===== src/rtl/cache_req_arbiter_pkg.sv =====
// Shared widths and the outstanding-tag table entry for the cache request arbiter.
// Defaults here are the widths the top and interface parameters fall back to.
package cache_arb_pkg;

    localparam int ADDR_W    = 32;
    localparam int DATA_W    = 32;
    localparam int ID_W      = 3;
    localparam int TAG_W     = 3;
    localparam int NUM_TAGS  = 2 ** TAG_W;
    // Requester index field sized for the largest supported NUM_REQ (4).
    localparam int REQ_IDX_W = 2;

    typedef struct packed {
        logic                 busy;
        logic [REQ_IDX_W-1:0] req_idx;
        logic [ID_W-1:0]      id;
    } tag_entry_t;

endpackage


===== src/rtl/cache_req_arbiter_if.sv =====
// Requester-side and cache-side bundle of the cache request arbiter.
// slave is the arbiter's view; master is the view of the surrounding core and cache.
interface cache_req_arbiter_if #(
    parameter int NUM_REQ = 2,
    parameter int ADDR_W  = cache_arb_pkg::ADDR_W,
    parameter int DATA_W  = cache_arb_pkg::DATA_W,
    parameter int ID_W    = cache_arb_pkg::ID_W,
    parameter int TAG_W   = cache_arb_pkg::TAG_W
);

    logic [NUM_REQ-1:0]        req_valid;
    logic [NUM_REQ-1:0]        req_rw;
    logic [NUM_REQ*ADDR_W-1:0] req_addr;
    logic [NUM_REQ*DATA_W-1:0] req_data;
    logic [NUM_REQ*ID_W-1:0]   req_id;
    logic [NUM_REQ-1:0]        req_grant;
    logic [NUM_REQ-1:0]        rsp_valid;
    logic [ID_W-1:0]           rsp_id;
    logic [DATA_W-1:0]         rsp_data;

    logic [ADDR_W-1:0]         c_addr_in;
    logic [DATA_W-1:0]         c_data_in;
    logic                      c_rw_in;
    logic                      c_valid_in;
    logic [TAG_W-1:0]          c_id_in;
    logic [DATA_W-1:0]         c_data_out;
    logic [TAG_W-1:0]          c_id_out;
    logic                      c_ready_out;
    logic                      c_stall_out;

    logic [TAG_W:0]            outstanding;
    logic                      err;

    modport slave (
        input  req_valid, req_rw, req_addr, req_data, req_id,
        input  c_data_out, c_id_out, c_ready_out, c_stall_out,
        output req_grant, rsp_valid, rsp_id, rsp_data,
        output c_addr_in, c_data_in, c_rw_in, c_valid_in, c_id_in,
        output outstanding, err
    );

    modport master (
        output req_valid, req_rw, req_addr, req_data, req_id,
        output c_data_out, c_id_out, c_ready_out, c_stall_out,
        input  req_grant, rsp_valid, rsp_id, rsp_data,
        input  c_addr_in, c_data_in, c_rw_in, c_valid_in, c_id_in,
        input  outstanding, err
    );

endinterface


===== src/rtl/cache_req_arbiter_rr_arbiter.sv =====
// Round-robin arbiter: combinational one-hot grant, pointer advances past each winner.
// Latency 0; en_i low forces all grants low and freezes the pointer.
module rr_arbiter #(
    parameter int NUM_REQ = 2
) (
    input  logic               clk,
    input  logic               reset,
    input  logic [NUM_REQ-1:0] req_i,
    input  logic               en_i,
    output logic [NUM_REQ-1:0] gnt_o
);

    localparam int PTR_W = (NUM_REQ > 1) ? $clog2(NUM_REQ) : 1;

    logic [PTR_W-1:0] ptr_q;
    logic [PTR_W-1:0] ptr_d;
    logic             found;

    // Scan offsets from the pointer; the first requesting slot wins.
    always_comb begin
        gnt_o = '0;
        ptr_d = ptr_q;
        found = 1'b0;
        for (int k = 0; k < NUM_REQ; k++) begin
            for (int i = 0; i < NUM_REQ; i++) begin
                if (en_i && !found && req_i[i] && (i == ((int'(ptr_q) + k) % NUM_REQ))) begin
                    found    = 1'b1;
                    gnt_o[i] = 1'b1;
                    ptr_d    = PTR_W'((i + 1) % NUM_REQ);
                end
            end
        end
    end

    always_ff @(posedge clk or negedge reset) begin
        if (!reset) begin
            ptr_q <= '0;
        end else begin
            ptr_q <= ptr_d;
        end
    end

endmodule


===== src/rtl/cache_req_arbiter.sv =====
// Shares one cache request port among NUM_REQ requesters, retagging via an outstanding-tag table.
// Grant->c_valid_in 1 cycle, c_ready_out->rsp_valid 1 cycle; grants stop on cache stall or a full table.
module cache_req_arbiter #(
    parameter int NUM_REQ = 2,
    parameter int ADDR_W  = cache_arb_pkg::ADDR_W,
    parameter int DATA_W  = cache_arb_pkg::DATA_W,
    parameter int ID_W    = cache_arb_pkg::ID_W,
    parameter int TAG_W   = cache_arb_pkg::TAG_W
) (
    input  logic               clk,
    input  logic               reset,
    cache_req_arbiter_if.slave bus
);

    import cache_arb_pkg::*;

    localparam int N_TAGS = 1 << TAG_W;

    tag_entry_t           tbl_q [N_TAGS];
    tag_entry_t           tbl_d [N_TAGS];

    logic [NUM_REQ-1:0]   gnt;
    logic                 grant_any;
    logic                 slot_free;
    logic                 free_found;
    logic [TAG_W-1:0]     free_tag;
    logic [REQ_IDX_W-1:0] gnt_idx;

    tag_entry_t           cmp_entry;
    logic                 cmp_ok;
    logic                 cmp_bad;

    logic                 c_valid_q, c_valid_d;
    logic                 c_rw_q,    c_rw_d;
    logic [ADDR_W-1:0]    c_addr_q,  c_addr_d;
    logic [DATA_W-1:0]    c_data_q,  c_data_d;
    logic [TAG_W-1:0]     c_id_q,    c_id_d;

    logic [NUM_REQ-1:0]   rsp_valid_q, rsp_valid_d;
    logic [ID_W-1:0]      rsp_id_q,    rsp_id_d;
    logic [DATA_W-1:0]    rsp_data_q,  rsp_data_d;
    logic                 err_q,       err_d;
    logic [TAG_W:0]       outst_q,     outst_d;

    // The slot can take a new request if empty or being drained this cycle.
    assign slot_free = !c_valid_q || !bus.c_stall_out;

    always_comb begin
        free_found = 1'b0;
        free_tag   = '0;
        for (int t = 0; t < N_TAGS; t++) begin
            if (!free_found && !tbl_q[t].busy) begin
                free_found = 1'b1;
                free_tag   = TAG_W'(t);
            end
        end
    end

    rr_arbiter #(
        .NUM_REQ (NUM_REQ)
    ) u_rr (
        .clk   (clk),
        .reset (reset),
        .req_i (bus.req_valid),
        .en_i  (slot_free && free_found),
        .gnt_o (gnt)
    );

    assign grant_any = |gnt;

    always_comb begin
        gnt_idx = '0;
        for (int i = 0; i < NUM_REQ; i++) begin
            if (gnt[i]) gnt_idx = REQ_IDX_W'(i);
        end
    end

    assign cmp_entry = tbl_q[bus.c_id_out];
    assign cmp_ok    = bus.c_ready_out && cmp_entry.busy;
    assign cmp_bad   = bus.c_ready_out && !cmp_entry.busy;

    always_comb begin
        tbl_d = tbl_q;
        // A completion frees its tag only from the next cycle; the grant uses this cycle's free set.
        if (cmp_ok) tbl_d[bus.c_id_out].busy = 1'b0;
        if (grant_any) begin
            tbl_d[free_tag].busy    = 1'b1;
            tbl_d[free_tag].req_idx = gnt_idx;
            tbl_d[free_tag].id      = bus.req_id[gnt_idx*ID_W +: ID_W];
        end

        c_valid_d = c_valid_q;
        c_rw_d    = c_rw_q;
        c_addr_d  = c_addr_q;
        c_data_d  = c_data_q;
        c_id_d    = c_id_q;
        if (grant_any) begin
            c_valid_d = 1'b1;
            c_rw_d    = bus.req_rw[gnt_idx];
            c_addr_d  = bus.req_addr[gnt_idx*ADDR_W +: ADDR_W];
            c_data_d  = bus.req_data[gnt_idx*DATA_W +: DATA_W];
            c_id_d    = free_tag;
        end else if (c_valid_q && !bus.c_stall_out) begin
            c_valid_d = 1'b0;
        end

        rsp_id_d   = rsp_id_q;
        rsp_data_d = rsp_data_q;
        for (int i = 0; i < NUM_REQ; i++) begin
            rsp_valid_d[i] = cmp_ok && (cmp_entry.req_idx == REQ_IDX_W'(i));
        end
        if (cmp_ok) begin
            rsp_id_d   = cmp_entry.id;
            rsp_data_d = bus.c_data_out;
        end

        err_d = err_q | cmp_bad;

        case ({grant_any, cmp_ok})
            2'b10:   outst_d = outst_q + 1'b1;
            2'b01:   outst_d = outst_q - 1'b1;
            default: outst_d = outst_q;
        endcase
    end

    always_ff @(posedge clk or negedge reset) begin
        if (!reset) begin
            for (int t = 0; t < N_TAGS; t++) tbl_q[t] <= '0;
            c_valid_q   <= 1'b0;
            c_rw_q      <= 1'b0;
            c_addr_q    <= '0;
            c_data_q    <= '0;
            c_id_q      <= '0;
            rsp_valid_q <= '0;
            rsp_id_q    <= '0;
            rsp_data_q  <= '0;
            err_q       <= 1'b0;
            outst_q     <= '0;
        end else begin
            tbl_q       <= tbl_d;
            c_valid_q   <= c_valid_d;
            c_rw_q      <= c_rw_d;
            c_addr_q    <= c_addr_d;
            c_data_q    <= c_data_d;
            c_id_q      <= c_id_d;
            rsp_valid_q <= rsp_valid_d;
            rsp_id_q    <= rsp_id_d;
            rsp_data_q  <= rsp_data_d;
            err_q       <= err_d;
            outst_q     <= outst_d;
        end
    end

    assign bus.req_grant   = gnt;
    assign bus.c_valid_in  = c_valid_q;
    assign bus.c_rw_in     = c_rw_q;
    assign bus.c_addr_in   = c_addr_q;
    assign bus.c_data_in   = c_data_q;
    assign bus.c_id_in     = c_id_q;
    assign bus.rsp_valid   = rsp_valid_q;
    assign bus.rsp_id      = rsp_id_q;
    assign bus.rsp_data    = rsp_data_q;
    assign bus.err         = err_q;
    assign bus.outstanding = outst_q;

endmodule


===== src/flat_wrapper.sv =====
// flat-port wrapper written by rule: the top's interface ports become plain ports
module cache_req_arbiter_flat import cache_arb_pkg::*;
#(
    parameter int NUM_REQ = 2,
    parameter int ADDR_W  = cache_arb_pkg::ADDR_W,
    parameter int DATA_W  = cache_arb_pkg::DATA_W,
    parameter int ID_W    = cache_arb_pkg::ID_W,
    parameter int TAG_W   = cache_arb_pkg::TAG_W
)
  (clk, reset, bus_req_valid, bus_req_rw, bus_req_addr, bus_req_data, bus_req_id, bus_c_data_out, bus_c_id_out, bus_c_ready_out, bus_c_stall_out, bus_req_grant, bus_rsp_valid, bus_rsp_id, bus_rsp_data, bus_c_addr_in, bus_c_data_in, bus_c_rw_in, bus_c_valid_in, bus_c_id_in, bus_outstanding, bus_err);
  cache_req_arbiter_if #(.NUM_REQ(NUM_REQ), .ADDR_W(ADDR_W), .DATA_W(DATA_W), .ID_W(ID_W), .TAG_W(TAG_W)) bus_i ();
  input  logic clk;
  input  logic reset;
  input wire logic [$bits(bus_i.req_valid)-1:0] bus_req_valid;
  input wire logic [$bits(bus_i.req_rw)-1:0] bus_req_rw;
  input wire logic [$bits(bus_i.req_addr)-1:0] bus_req_addr;
  input wire logic [$bits(bus_i.req_data)-1:0] bus_req_data;
  input wire logic [$bits(bus_i.req_id)-1:0] bus_req_id;
  input wire logic [$bits(bus_i.c_data_out)-1:0] bus_c_data_out;
  input wire logic [$bits(bus_i.c_id_out)-1:0] bus_c_id_out;
  input wire logic [$bits(bus_i.c_ready_out)-1:0] bus_c_ready_out;
  input wire logic [$bits(bus_i.c_stall_out)-1:0] bus_c_stall_out;
  output wire logic [$bits(bus_i.req_grant)-1:0] bus_req_grant;
  output wire logic [$bits(bus_i.rsp_valid)-1:0] bus_rsp_valid;
  output wire logic [$bits(bus_i.rsp_id)-1:0] bus_rsp_id;
  output wire logic [$bits(bus_i.rsp_data)-1:0] bus_rsp_data;
  output wire logic [$bits(bus_i.c_addr_in)-1:0] bus_c_addr_in;
  output wire logic [$bits(bus_i.c_data_in)-1:0] bus_c_data_in;
  output wire logic [$bits(bus_i.c_rw_in)-1:0] bus_c_rw_in;
  output wire logic [$bits(bus_i.c_valid_in)-1:0] bus_c_valid_in;
  output wire logic [$bits(bus_i.c_id_in)-1:0] bus_c_id_in;
  output wire logic [$bits(bus_i.outstanding)-1:0] bus_outstanding;
  output wire logic [$bits(bus_i.err)-1:0] bus_err;
  assign bus_i.req_valid = bus_req_valid;
  assign bus_i.req_rw = bus_req_rw;
  assign bus_i.req_addr = bus_req_addr;
  assign bus_i.req_data = bus_req_data;
  assign bus_i.req_id = bus_req_id;
  assign bus_i.c_data_out = bus_c_data_out;
  assign bus_i.c_id_out = bus_c_id_out;
  assign bus_i.c_ready_out = bus_c_ready_out;
  assign bus_i.c_stall_out = bus_c_stall_out;
  assign bus_req_grant = bus_i.req_grant;
  assign bus_rsp_valid = bus_i.rsp_valid;
  assign bus_rsp_id = bus_i.rsp_id;
  assign bus_rsp_data = bus_i.rsp_data;
  assign bus_c_addr_in = bus_i.c_addr_in;
  assign bus_c_data_in = bus_i.c_data_in;
  assign bus_c_rw_in = bus_i.c_rw_in;
  assign bus_c_valid_in = bus_i.c_valid_in;
  assign bus_c_id_in = bus_i.c_id_in;
  assign bus_outstanding = bus_i.outstanding;
  assign bus_err = bus_i.err;
  cache_req_arbiter #(.NUM_REQ(NUM_REQ), .ADDR_W(ADDR_W), .DATA_W(DATA_W), .ID_W(ID_W), .TAG_W(TAG_W)) u_core (.clk(clk), .reset(reset), .bus(bus_i));
endmodule

===== config.mk =====
export PLATFORM = asap7
export DESIGN_NAME = cache_req_arbiter_flat
export DESIGN_NICKNAME = d
export VERILOG_FILES = /design/src/rtl/cache_req_arbiter_pkg.sv /design/src/rtl/cache_req_arbiter_if.sv /design/src/rtl/cache_req_arbiter_rr_arbiter.sv /design/src/rtl/cache_req_arbiter.sv /design/src/flat_wrapper.sv
export SDC_FILE = /design/constraint.sdc
export NUM_CORES = 1
export LEC_CHECK = 0
export ABC_AREA = 1
export BUFFER_PORTS_ARGS = -buffer_cell BUFx3_ASAP7_75t_R
export CAP_MARGIN = 20
export CORE_ASPECT_RATIO = 1.1
export CORE_MARGIN = 0.5
export CORE_UTILIZATION = 50
export CORNER = TC
export CTS_CLUSTER_SIZE = 40
export DETAILED_ROUTE_END_ITERATION = 16
export PLACE_DENSITY_LB_ADDON = 0.08
export REMOVE_ABC_BUFFERS = 1
export SLEW_MARGIN = 25
export SYNTH_ARGS = -nofsm -noshare
export SYNTH_HDL_FRONTEND = slang
export SYNTH_SLANG_ARGS = --single-unit

===== constraint.sdc =====
# times in ps, capacitances in fF
create_clock -name clk -period 450 [get_ports clk]
set_input_delay 22.5 -clock clk [delete_from_list [all_inputs] [get_ports clk]]
set_output_delay 22.5 -clock clk [all_outputs]
set_load 5 [all_outputs]

Word-level counts from Yosys, hierarchy flattened
Cells that the tools add are included.
{"block": "totals", "out_inout_bits": 113, "in_bits": 177, "reg_bits": 160, "wordCells": 156}
{"block": "classes", "order_cmp": 5, "shifts": 3, "eq_ne": 4, "mul": 1, "bitwise": 4, "reduce_logical": 53, "mux": 48, "addsub": 3}
{"cell": "$bwmux 48", "n": 4}
{"cell": "$shiftx 64x7->32", "n": 2}
{"cell": "$mux 48", "n": 2}
{"cell": "$demux 6 s3", "n": 4}
{"cell": "$logic_not 32->1", "n": 2}
{"cell": "$logic_and 1x1->1", "n": 26}
{"cell": "$mux 1", "n": 24}
{"cell": "$mux 6", "n": 4}
{"cell": "$mux 3", "n": 7}
{"cell": "$logic_not 1->1", "n": 19}
{"cell": "$bmux 6 s3", "n": 1}
{"cell": "$ge 4x4->1 const B", "n": 2}
{"cell": "$lt 4x1->1 const B", "n": 2}
{"cell": "$not 3->4", "n": 2}
{"cell": "$pmux 4 s2", "n": 1}
{"cell": "$shiftx 6x5->3", "n": 1}
{"cell": "$mux 5", "n": 1}
{"cell": "$add 4x1->4 const B", "n": 1}
{"cell": "$eq 2x1->1 const B", "n": 2}
{"cell": "$reduce_bool 2->1", "n": 2}
{"cell": "$reduce_bool 4->1", "n": 1}
{"cell": "$sub 4x1->4 const B", "n": 1}
{"cell": "$mul 1x2->3 const B", "n": 1}
{"cell": "$eq 2x2->1 const A", "n": 1}
{"cell": "other kinds (8)", "n": 8}

Depth between registers and ports, before layout
Gate-level depths: netlist of run 1.
{"block": "logic_depth", "ltp_word": 45, "mapped_depth": 16, "mapped_depth_nobuf": 13}

Cells and area by module
A second synthesis of run 1 with hierarchy kept.
{"block": "hier_totals", "hier_cells": 850, "area_unflattened_um2": 116.188}
{"mod": "cache_req_arbiter", "cells_each": 839, "area_per_inst_um2": 114.832, "n_inst": 1, "seq_area_each_um2": 57.241}
{"mod": "rr_arbiter", "cells_each": 11, "area_per_inst_um2": 1.356, "n_inst": 1, "seq_area_each_um2": 0.379}

Least setup slack after synthesis of run 1
OpenSTA, ideal clock, no wires.
{"block": "synth_path", "path_kind": "reg2reg", "from": "register u_core.tbl_q[17] (netlist bit)", "to": "register u_core.outst_q[2] (netlist: u_core.bus.outstanding[2])", "synth_period_minus_slack_ps": 416.2, "t_required_ps": 431.0, "slack_ps": 33.8, "path_stages_with_launch": 16, "setup_time_ps": 19.0, "t_arrival_ps": 397.2, "n_path_buf": 2, "cell_sequence": "DFFASRHQNx1 INVx1 NAND2x1 AO21x1 AOI21x1 OAI21x1 INVx1 BUFx2 BUFx2 AND2x2 FAx1 INVx1 NOR2x1 NAND2x1 OAI21x1 XOR2x2"}
{"block": "synth_between", "elab_chain_len": 31, "word_cells_on_any_way": 39, "classes_between": "eq/ne: 2; mux: 13; reduce/logical: 24"}
{"element": "start, declared", "line_no": "cache_req_arbiter.sv:19", "rtl": "tag_entry_t tbl_q [N_TAGS];"}
{"element": "start signal, assigned", "line_no": "cache_req_arbiter.sv:140", "rtl": "tbl_q <= tbl_d;"}
{"element": "$logic_not 1->1", "line_no": "cache_req_arbiter.sv:52", "rtl": "if (!free_found && !tbl_q[t].busy) begin"}
{"element": "$logic_and 1x1->1", "line_no": "cache_req_arbiter.sv:52"}
{"element": "$mux 1", "line_no": "cache_req_arbiter.sv:52"}
{"element": "$logic_not 1->1", "line_no": "cache_req_arbiter.sv:52"}
{"element": "$logic_and 1x1->1", "line_no": "cache_req_arbiter.sv:52"}
{"element": "$mux 1", "line_no": "cache_req_arbiter.sv:52"}
{"element": "$logic_not 1->1", "line_no": "cache_req_arbiter.sv:52"}
{"element": "$logic_and 1x1->1", "line_no": "cache_req_arbiter.sv:52"}
{"element": "[11 not listed]"}
{"element": "$logic_and 1x1->1 (3 in series)", "line_no": "cache_req_arbiter_rr_arbiter.sv:26", "rtl": "if (en_i && !found && req_i[i] && (i == ((int'(ptr_q) + k) % NUM_REQ))) begin"}
{"element": "$mux 1", "line_no": "cache_req_arbiter_rr_arbiter.sv:26"}
{"element": "$logic_not 1->1", "line_no": "cache_req_arbiter_rr_arbiter.sv:26"}
{"element": "$logic_and 1x1->1 (3 in series)", "line_no": "cache_req_arbiter_rr_arbiter.sv:26"}
{"element": "$mux 1", "line_no": "cache_req_arbiter_rr_arbiter.sv:26"}
{"element": "$reduce_or 2->1", "line_no": "cache_req_arbiter.sv:69", "rtl": "assign grant_any = |gnt;"}
{"element": "$eq 2x1->1 or $eq 2x2->1 (tied branches)", "line_no": "cache_req_arbiter.sv:119", "rtl": "case ({grant_any, cmp_ok})"}
{"element": "$pmux 4 s2 or $reduce_bool 2->1 (tied branches)"}
{"element": "end signal, assigned", "line_no": "cache_req_arbiter.sv:150", "rtl": "outst_q <= outst_d;"}
{"element": "end, declared", "line_no": "cache_req_arbiter.sv:43", "rtl": "logic [TAG_W:0] outst_q, outst_d;"}
Several ways; a longest one is shown, not always the timed one. The select of a mux whose other input is x is not followed.
A chain may end at the register's enable or synchronous reset.

Worst setup path in the final report of run 1
{"block": "layout_path", "from": "register u_core.tbl_q[41] (netlist bit)", "to": "output port bus_req_grant[1]"}
{"block": "layout_between", "elab_chain_len": 40, "word_cells_on_any_way": 41, "classes_between": "mux: 12; reduce/logical: 29"}
{"element": "$logic_not 1->1 *", "line_no": "cache_req_arbiter.sv:52"}
{"element": "$logic_and 1x1->1 *", "line_no": "cache_req_arbiter.sv:52"}
{"element": "$mux 1 *", "line_no": "cache_req_arbiter.sv:52"}
{"element": "$logic_not 1->1", "line_no": "cache_req_arbiter.sv:52"}
{"element": "$logic_and 1x1->1", "line_no": "cache_req_arbiter.sv:52"}
{"element": "$mux 1 *", "line_no": "cache_req_arbiter.sv:52"}
{"element": "$logic_not 1->1", "line_no": "cache_req_arbiter.sv:52"}
{"element": "$logic_and 1x1->1", "line_no": "cache_req_arbiter.sv:52"}
{"element": "[18 not listed]"}
{"element": "$logic_and 1x1->1 (3 in series)", "line_no": "cache_req_arbiter_rr_arbiter.sv:26"}
{"element": "$mux 1", "line_no": "cache_req_arbiter_rr_arbiter.sv:26"}
{"element": "$logic_not 1->1", "line_no": "cache_req_arbiter_rr_arbiter.sv:26"}
{"element": "$logic_and 1x1->1 (3 in series)", "line_no": "cache_req_arbiter_rr_arbiter.sv:26"}
{"element": "$mux 1", "line_no": "cache_req_arbiter_rr_arbiter.sv:26"}
{"element": "$logic_not 1->1", "line_no": "cache_req_arbiter_rr_arbiter.sv:26"}
{"element": "$logic_and 1x1->1 (3 in series)", "line_no": "cache_req_arbiter_rr_arbiter.sv:26"}
{"element": "$mux 1 *", "line_no": "cache_req_arbiter_rr_arbiter.sv:26"}
{"element": "end, declared", "line_no": "flat_wrapper.sv:23", "rtl": "output wire logic [$bits(bus_i.req_grant)-1:0] bus_req_grant;"}
Every way passes the cells marked *; elsewhere a longest branch is shown, timed or not.

==> results of run 1 <==
-- cells by family (layout without fill, tap and decap cells) --
family,count (synthesis),after routing,synth area share
xor+xnor,3,3,0.00409
simple gates,193,193,0.150
fa+ha+maj,1,1,0.00173
compound gates,260,260,0.262
buf+inv,209,1016,0.0920
other cells,1,152,0.000372
flops,152,152,0.489
-- metal layers --
| layer | global-route usage | share of wire |
|---|---|---|
| M2 | 0.312 | 0.29 |
| M3 | 0.281 | 0.55 |
| M4 | 0.0359 | 0.11 |
| M5 | 0.0470 | 0.052 |
| M6 | 0 | 0 |
| M7 | 0 | 0 |
-- cell type report --
cell class	count	area share
tap	118	0.0176
clock inverter	14	0.0130
inverter	169	0.0381
tie	152	0.0341
timing repair buffer	815	0.332
multi-input combinational	457	0.252
sequential	152	0.295
clock buffer	18	0.0183
-- power by group --
group / internal (mW) / switching (mW) / total, mW
registers: 0.649 / 0.118 / 0.767
logic: 0.629 / 0.838 / 1.47
clock network: 0.186 / 0.188 / 0.374
-- what timing repair did --
action | CTS | global route
endpoints found under the hold margin | 179 | 94
endpoints found under the setup margin | 0 | 1
hold buffers | 281 | 228
setup buffers | 0 | 0
gates resized for setup | 0 | 2
-- cells in the mapped netlist (all sizes together) --
cell type	instances
FA	1
DFFASRHQN	152
NAND3	4
AOI21	8
OAI22	65
TIEHI	1
INV	169
AO22	22
XOR2	3
OR4	4
BUF	40
AO21	56
AND3	12
AND2	39
NOR3	1
OAI21	107
OR3	1
NOR2	87
OA21	2
NAND2	45
-- cell usage in the layout, fill, tap and decap left out, drive strengths merged --
cell type,netlist,routed
CKINVDC,0,5
AND2,39,39
FA,1,1
AOI21,8,8
OA21,2,2
OR4,4,4
OAI21,107,107
NOR3,1,1
TIEHI,1,152
INV,169,178
AO22,22,22
OR3,1,1
NAND3,4,4
XOR2,3,3
AO21,56,56
AND3,12,12
BUF,40,833
OAI22,65,65
DFFASRHQN,152,152
NAND2,45,45
NOR2,87,87
-- path summary, 6_finish.rpt --
| path | startpoint | endpoint | slack [ps] | cells after the start |
|---|---|---|---|---|
| max | u_core.tbl_q[41] | bus_req_grant[1] | 6 | 8 |
| min | bus_c_id_out[2] | u_core.bus.err | 3 | 5 |
| max reg2reg | u_core.tbl_q[41] | u_core.bus.c_data_in[8] | 41 | 11 |
| min reg2reg | u_core.bus.c_id_in[2] | u_core.bus.c_id_in[2] | 56 | 1 |
| max in group asynchronous | reset | u_core.bus.c_data_in[22] | 318 | 7 |
| min in group asynchronous | reset | u_core.tbl_q[8] | 9 | 5 |
-- sequential cells by signal, indices dropped and copies added, names as in the netlist --
name,cells
u_core.bus.rsp_valid,2
u_core.tbl_q,40
u_core.bus.c_rw_in,1
u_core.bus.outstanding,4
u_core.u_rr.ptr_q,1
u_core.bus.c_valid_in,1
u_core.bus.c_id_in,3
u_core.bus.c_addr_in,32
u_core.bus.c_data_in,32
u_core.bus.rsp_data,32
u_core.bus.rsp_id,3
u_core.bus.err,1
-- worst min-delay path, cell delays in order --
cell	delay (ps)
BUFx3	18
AOI21x1	13
NOR2x1	12
AO21x1	21
BUFx2	18
-- stage by stage --
| step | hold WS [ps] | cells |
|---|---|---|
| 4_1_cts | -44.6 | 1665 |
| 3_3_place_gp | 45.5 | 1352 |
| 2_1_floorplan | 1.34 | 930 |
| 3_5_place_dp | 45.6 | 1352 |
| 6_report | 3.32 | 1895 |
| 5_1_grt | 0.437 | 1895 |
==> impl_metrics.py, run 1 <==
metrics = {
    "critical_path": {
        "cpLargestDelayFamily": "simple AND/OR/NAND/NOR gates",
        "cp_max_fo": 72,
        "worst_ep_required_time_ps": 428,
        "critPathKind": "reg2out",
        "cp_slowest_cell": "DFFASRHQNx1",
        "cp_cell_sequence": "NOR2x2 > NAND2x2 > NOR2x1 > NAND3x1 > OAI21x1 > NOR2x2 > BUFx10 > BUFx3",
        "crit_path_max_incr_delay_ps": 77,
        "endpoint_kind": "output pin",
        "crit_arrival_ps": 421,
        "critical_path.startpoint_type": "flop",
        "worst-path-buf-inv": 2,
        "crit_top_cell": "NOR2x2",
    },
    "logic_synthesis": {
        "syn_avg_cell_area_um2": 0.144,
        "ys_types": 27,
        "seq_area_frac_synth": 0.489,
        "ys_top_cells_by_area": "DFFASRHQNx1, OAI21x1, OAI22x1",
        "syn_area_um2": 118,
        "yosys_warnings": 1,
        "netlist_instances": 819,
        "yosys.area.top_type": "DFFASRHQNx1",
        "synth-seq-cells": 152,
        "netlist.area_leader.share": 0.489,
    },
    "place": {
        "dpl.hpwl_um": 1940,
        "io_buffers": 289,
        "gp_congestion": 0.561,
        "dp_slack_ps": 78.7,
        "placed_area_um2": 151,
    },
    "timing": {
        "setup_viol": 0,
        "slew_headroom": 0.494,
        "tns_ps": 0,
        "rsz0062_at_grt": "false",
        "clock.fmax_ghz": 2.25,
        "min_period_over_period": 0.986,
        "hold_viol_final": 0,
        "post-route-min-period_ps": 444,
        "worst_slew_pin_slew_ps": 162,
        "skew_ps": 6.46,
        "setup_slack_ps": 6.44,
        "drv_slew": 0,
    },
    "global_routing": {
        "grt_overflow": 0,
        "track_usage": 0.137,
        "grt_pass1_wl_um": 4720,
        "grt_max_degree": 73,
        "grt_pass1_vias": 9835,
    },
    "layout": {
        "design_area_um2": 195,
        "seq_area_um2": 57.6,
        "layout.nets": 1942,
        "diodes": 0,
        "layout-drive-gt1-share": 0.506,
        "area_delta_synth_final_pct": 65.9,
        "fin_util": 0.841,
        "multi_input_area_um2": 49.2,
        "nFillCells": 896,
    },
    "clock_tree": {
        "cts_root_buffer": "BUFx4",
        "insertion_delay_ps": 86,
        "cts_sinks": 152,
        "cts.clk_slew.worst_paths_ps": 19,
        "cts-buffers-inserted": 17,
        "cts_max_path_buffers": 2,
        "cts_tree": "done",
        "cts_max_level": 4,
    },
    "routing": {
        "vias_per_cell": 6.30,
        "wirelength_um": 3740,
        "initialDrtViolationCount": 211,
        "dr_wl_m3_um": 2040,
        "m2Wirelength_um": 1090,
        "wl_m4_um": 409,
        "drtPass1Iterations": 4,
        "wl_per_cell_um": 1.98,
        "drc_errors": 0,
        "dr_total_vias": 11934,
        "detail-route-antenna-nets": 0,
    },
    "floorplanning": {
        "initial_core_util": 0.507,
        "core-area_um2": 232,
        "fp.dieH_um": 17.1,
        "die_w_um": 15.6,
        "fp.dieArea_um2": 267,
        "io_pins": 290,
        "rows": 59,
    },
    "power": {
        "power_mw": 2.61,
        "peakVddDrop_v": 0.00513,
        "power.leakage_nw": 145,
        "powerDensity_nw_per_um2": 13400,
    },
    "worst_hold_path": {
        "hold_class": "in2reg",
    },
    "outcome": {
        "outcome": "finished clean",
    },
    "job": {
        "maxCapViolations": 0,
    },
}
No activity file was read; power rests on OpenSTA's default activity.
==> run 2: changes to the inputs <==
==> constraint.sdc (replaced) <==
# times in ps, capacitances in fF
create_clock -name clk -period 420 [get_ports clk]
set_input_delay 21 -clock clk [delete_from_list [all_inputs] [get_ports clk]]
set_output_delay 21 -clock clk [all_outputs]
set_load 5 [all_outputs]
==> run 2 against run 1 <==
Effect of this change: utilization is 0.44 points higher; critical path type is now reg2reg; clock skew is 0.32 ps higher; highest routed layer unchanged; register-to-register slack worse by 59 ps; setup slack worse by 24 ps; via count is 2.3% higher; worst hold slack better by 0.23 ps; combinational power is 10% higher; first-iteration DRC count is 28% higher; flip-flop and latch count stayed put; the run now ends with setup timing unresolved; non-clock buffer count is 10 higher; cell count is 0.53% higher; critical path depth is 2 higher.
==> impl_metrics.py, run 2 (synthesized netlist as in run 1, its figures left out) <==
metrics = {
    "outcome": {
        "outcome": "finished, violations left",
        "violations": "setup timing",
    },
    "power": {
        "clkPwrFrac": 0.139,
        "power_mw": 2.83,
        "powerDensity_nw_per_um2": 14400,
        "peakVddDrop_v": 0.00600,
        "internal_power_mw": 1.59,
        "combinationalPowerShare": 0.571,
        "power.leakage_nw": 148,
        "net-switching-power_mw": 1.24,
        "seqPwrFrac": 0.290,
        "switching_share": 0.438,
    },
    "worst_hold_path": {
        "hold_class": "in2reg",
    },
    "critical_path": {
        "worst_ep_required_time_ps": 488,
        "worst-path-buf-inv": 2,
        "critPathKind": "reg2reg",
        "crit_arrival_ps": 506,
        "endpoint_kind": "flop",
        "cp_max_fo": 104,
        "crit_path_max_incr_delay_ps": 76,
        "cp_slowest_cell": "DFFASRHQNx1",
        "cpLargestDelayFamily": "compound AO/OA/AOI/OAI gates",
        "crit_top_cell": "OAI21x1",
        "critical_path.startpoint_type": "flop",
        "cp_cell_sequence": "NOR2x2 > NAND2x2 > NOR2x1 > NAND3x1 > OAI21x1 > AOI21x1 > BUFx24 > OAI21x1 > OAI22x1 > BUFx2",
    },
    "routing": {
        "initialDrtViolationCount": 270,
        "wirelength_um": 3890,
        "vias_per_cell": 6.41,
        "wl_m4_um": 446,
        "wl_per_cell_um": 2.04,
        "dr_total_vias": 12203,
        "detail-route-antenna-nets": 0,
        "drc_errors": 0,
        "drtPass1Iterations": 4,
        "dr_wl_m3_um": 2130,
        "m2Wirelength_um": 1140,
    },
    "timing": {
        "setup_viol": 17,
        "worst_slew_pin_slew_ps": 221,
        "post-route-min-period_ps": 438,
        "skew_ps": 6.79,
        "slew_headroom": 0.308,
        "tns_ps": -171,
        "hold_slack_ps": 3.55,
        "setup_slack_ps": -17.9,
        "clock.fmax_ghz": 2.28,
        "drv_slew": 0,
        "hold_viol_final": 0,
        "min_period_over_period": 1.04,
    },
    "layout": {
        "fin_util": 0.845,
        "area_delta_synth_final_pct": 66.7,
        "final_cell_mix": "BUFx2, BUFx3, INVx1",
        "design_area_um2": 196,
        "layout_commonest_cell": "BUFx2",
        "diodes": 0,
        "layout-drive-gt1-share": 0.509,
        "fin_cells": 1905,
        "largest_reg_flops": 40,
        "largest-register": "u_core.tbl_q",
        "layout.nets": 1952,
    },
    "place": {
        "dpl.hpwl_um": 1960,
        "dp_slack_ps": 55.8,
        "gp_congestion": 0.578,
        "placed_area_um2": 152,
        "dp_cells": 1350,
        "io_buffers": 289,
    },
    "global_routing": {
        "grt_pass1_wl_um": 4740,
        "grt_pass1_vias": 9867,
        "track_usage": 0.139,
        "grt_max_degree": 105,
        "grt_overflow": 0,
    },
    "floorplanning": {
        "fp.dieArea_um2": 267,
        "core-area_um2": 232,
        "rows": 59,
        "initial_core_util": 0.507,
        "die_w_um": 15.6,
        "io_pins": 290,
        "fp.dieH_um": 17.1,
    },
    "clock_tree": {
        "cts.clk_slew.worst_paths_ps": 19,
        "cts_root_buffer": "BUFx4",
        "cts_max_path_buffers": 2,
        "cts_tree": "done",
        "cts_max_level": 4,
        "cts-buffers-inserted": 17,
        "cts_sinks": 152,
        "insertion_delay_ps": 86,
    },
    "job": {
        "maxCapViolations": 0,
    },
}
-- run 2: cell types whose count changed in the layout (fill, tap and decap cells not counted), sizes merged --
cell,change
BUF,+9
INV,+3
CKINVDC,-2
-- run 2: repair_timing --
item	4_1_cts	5_1_grt
pin swaps	0	2
cloned	0	1
resized for setup	3	5
endpoints found under the hold margin	186	160
endpoints found under the setup margin	1	11
hold buffers	280	231
setup buffers	0	11
-- run 2: worst register-to-register path: cells and delay by family, from the launching register on --
kind,cells,stage delay (ps)
AND/OR/NAND/NOR,4,98
AO/OA/AOI/OAI,4,176
buffers and inverters,2,71
flip-flops,1,75
-- run 2: area by class of cell --
type	count	area [um^2]
fillers	876	36.0
repair buffers	825	66.2
clock buffers	17	3.37
flip-flops and latches	152	57.6
clock inverters	15	2.29
multi-input cells	457	49.2
well taps	118	3.44
inverters	169	7.44
tie cells	152	6.65
-- run 2: metal layers --
| metal | track usage | share of wire | vias to the layer above |
|---|---|---|---|
| M6 | 0 | 0 | 0 |
| M2 | 0.307 | 0.29 | 6475 |
| M1 | - | - | 4387 |
| M7 | 0 | 0 | - |
| M3 | 0.293 | 0.55 | 1114 |
| M4 | 0.0390 | 0.11 | 227 |
| M5 | 0.0422 | 0.043 | 0 |
-- run 2: path summary, 6_finish.rpt --
check,startpoint,end,slack (ps),cells after the start
max,u_core.tbl_q[47],u_core.bus.c_data_in[29],-18,10
min,bus_c_data_out[5],u_core.bus.rsp_data[5],4,5
max reg2reg,u_core.tbl_q[47],u_core.bus.c_data_in[29],-18,10
min in group asynchronous,reset,u_core.tbl_q[24],8,5
max in group asynchronous,reset,u_core.bus.c_data_in[12],342,5
min reg2reg,u_core.bus.c_id_in[2],u_core.bus.c_id_in[2],56,1
-- run 2: power by group through the flow --
| stage | combinational [mW] | sequential, mW | clock (mW) |
|---|---|---|---|
| after global placement | 1.31 | 0.818 | 0 |
| after CTS | 1.46 | 0.810 | 0.392 |
| final | 1.62 | 0.821 | 0.394 |
| after global routing | 1.66 | 0.828 | 0.407 |
| after detailed placement | 1.31 | 0.819 | 0 |
| after floorplan | 1.09 | 0.805 | 0 |
==> run 3: changes to the inputs <==
--- a/config.mk
+++ b/config.mk
@@ -8,7 +8,6 @@
 export ABC_AREA = 1
 export BUFFER_PORTS_ARGS = -buffer_cell BUFx3_ASAP7_75t_R
 export CAP_MARGIN = 20
-export CORE_ASPECT_RATIO = 1.1
 export CORE_MARGIN = 0.5
 export CORE_UTILIZATION = 50
 export CORNER = TC
==> run 3 against run 2 <==
Effect of this change: the flow still finishes with violations (setup timing); first-iteration DRC count fell by 35%; combinational power is essentially flat; worst hold slack better by 1.5 ps; clock skew shrank 0.85 ps; power fell by 1.4%.
==> impl_metrics.py, run 3 (synthesized netlist as in run 1, its figures left out) <==
metrics = {
    "floorplanning": {
        "fp.dieH_um": 16.3,
        "die_w_um": 16.3,
        "initial_core_util": 0.509,
        "fp.dieArea_um2": 267,
        "io_pins": 290,
        "core-area_um2": 231,
        "rows": 56,
    },
    "worst_hold_path": {
        "whs_path_depth": 4,
        "whs_endpoint": "u_core.tbl_q[18]",
        "hold_start": "bus_req_id[3]",
        "hold_class": "in2reg",
    },
    "critical_path": {
        "worst_ep_required_time_ps": 399,
        "crit_arrival_ps": 431,
        "cp_max_fo": 72,
        "worst-r2r-setup-slack_ps": 20,
        "r2r-end": "u_core.bus.c_addr_in[11]",
        "critical_path.startpoint_type": "flop",
        "endpoint_kind": "output pin",
        "rr_startpoint": "u_core.tbl_q[29]",
        "critPathKind": "reg2out",
        "rr_worst_depth": 11,
    },
    "clock_tree": {
        "cts_max_path_buffers": 2,
        "cts_sinks": 152,
        "cts-buffers-inserted": 17,
        "cts_tree": "done",
        "cts_max_level": 4,
        "cts_root_buffer": "BUFx4",
        "cts.clk_slew.worst_paths_ps": 17,
        "insertion_delay_ps": 84,
    },
    "timing": {
        "worst_slew_pin_slew_ps": 187,
        "hold_viol_final": 0,
        "setup_viol": 1,
        "clock.fmax_ghz": 2.21,
        "tns_ps": -32.3,
        "skew_ps": 5.93,
        "drv_slew": 0,
        "min_period_over_period": 1.08,
        "slew_headroom": 0.415,
        "setup_slack_ps": -32.3,
        "post-route-min-period_ps": 452,
    },
    "routing": {
        "detail-route-antenna-nets": 0,
        "wirelength_um": 3780,
        "dr_wl_m3_um": 2040,
        "drtPass1Iterations": 4,
        "dr_total_vias": 11937,
        "m2Wirelength_um": 1070,
        "drc_errors": 0,
        "initialDrtViolationCount": 175,
        "wl_m4_um": 463,
        "wl_per_cell_um": 2.00,
        "vias_per_cell": 6.32,
    },
    "layout": {
        "nFillCells": 888,
        "final_cell_mix": "BUFx2, BUFx3, INVx1",
        "area_delta_synth_final_pct": 65.2,
        "layout.nets": 1943,
        "fin_util": 0.842,
        "layout_commonest_cell": "BUFx2",
        "diodes": 0,
        "largest_reg_flops": 40,
        "layout-drive-gt1-share": 0.506,
        "design_area_um2": 195,
        "largest-register": "u_core.tbl_q",
    },
    "global_routing": {
        "grt_pass1_wl_um": 4670,
        "grt_pass1_vias": 9899,
        "track_usage": 0.136,
        "grt_overflow": 0,
        "grt_max_degree": 153,
    },
    "place": {
        "dpl.hpwl_um": 1940,
        "gp_congestion": 0.569,
        "placed_area_um2": 151,
        "io_buffers": 289,
    },
    "power": {
        "power.leakage_nw": 146,
        "peakVddDrop_v": 0.00672,
        "powerDensity_nw_per_um2": 14400,
    },
    "job": {
        "maxCapViolations": 0,
    },
    "outcome": {
        "outcome": "finished, violations left",
        "violations": "setup timing",
    },
}
-- run 3: changes by cell type in the layout (fill, tap and decap cells not counted), moves of 3 or more --
cell and change:
INVx4 -3, BUFx2 -3, INVx6 -3, BUFx3 -6, INVx3 +3, BUFx10 +3
-- run 3: how the worst max path moves through the flow --
stage	slack (ps)	endpoint	from
finish	-32	bus_req_grant[1]	u_core.tbl_q[29]
global route	-16	bus_req_grant[1]	u_core.tbl_q[29]
CTS	1	bus_req_grant[1]	u_core.tbl_q[29]
detailed placement	52	u_core.tbl_q[3]	u_core.tbl_q[35]
global placement	52	u_core.tbl_q[3]	u_core.tbl_q[47]
floorplan	-712	u_core.tbl_q[24]	u_core.tbl_q[47]
-- run 3: area by class of cell --
class,instances,area (um^2),share of cell area
repair buffers,816,65.5,0.337
flip-flops and latches,152,57.6,0.296
multi-input cells,457,49.2,0.253
inverters,169,7.44,0.0382
tie cells,152,6.65,0.0342
clock buffers,21,4.02,0.0207
well taps,112,3.27,0.0168
clock inverters,9,0.816,0.00420
-- run 3: worst max-delay path, cell delays in order, from the launching register on --
cell and delay, ps:
DFFASRHQNx1 74, NOR2x2 25, NAND2x2 15, NOR2x1 19, NAND3x1 18, OAI21x1 26
NOR2x2 23, BUFx16f 31, BUFx3 57
-- run 3: layer usage --
metal / global-route usage / part of all wire / up-vias
M1: - / - / 4367
M2: 0.306 / 0.28 / 6273
M3: 0.281 / 0.54 / 1064
M4: 0.0353 / 0.12 / 227
M5: 0.0476 / 0.055 / 4
M6: 0 / 0 / 2
M7: 0 / 0 / -
-- run 3: repair_timing --
action,in CTS,in global routing
endpoints found under the hold margin,277,177
hold buffers,280,226
gates resized for setup,3,1
setup endpoints to repair,1,1
setup buffers,3,1
cloned,0,0
-- run 3: power by group --
group	internal [mW]	switching (mW)	leakage (nW)
logic	0.683	0.907	113
registers	0.696	0.122	26.2
clock network	0.207	0.177	6.92
total	1.59	1.21	146
-- run 3: per-stage QoR --
| step | power (mW) | setup slack (ps) | instances | hold slack (ps) |
|---|---|---|---|---|
| global route | 2.87 | -16.0 | 1888 | 3.22 |
| global placement | 2.13 | 52.0 | 1346 | 43.8 |
| detailed placement | 2.14 | 51.6 | 1346 | 44.0 |
| finish | 2.79 | -32.3 | 1888 | 5.05 |
| CTS | 2.66 | 0.985 | 1659 | -45.2 |
| floorplan | 1.89 | -712 | 930 | -0.163 |
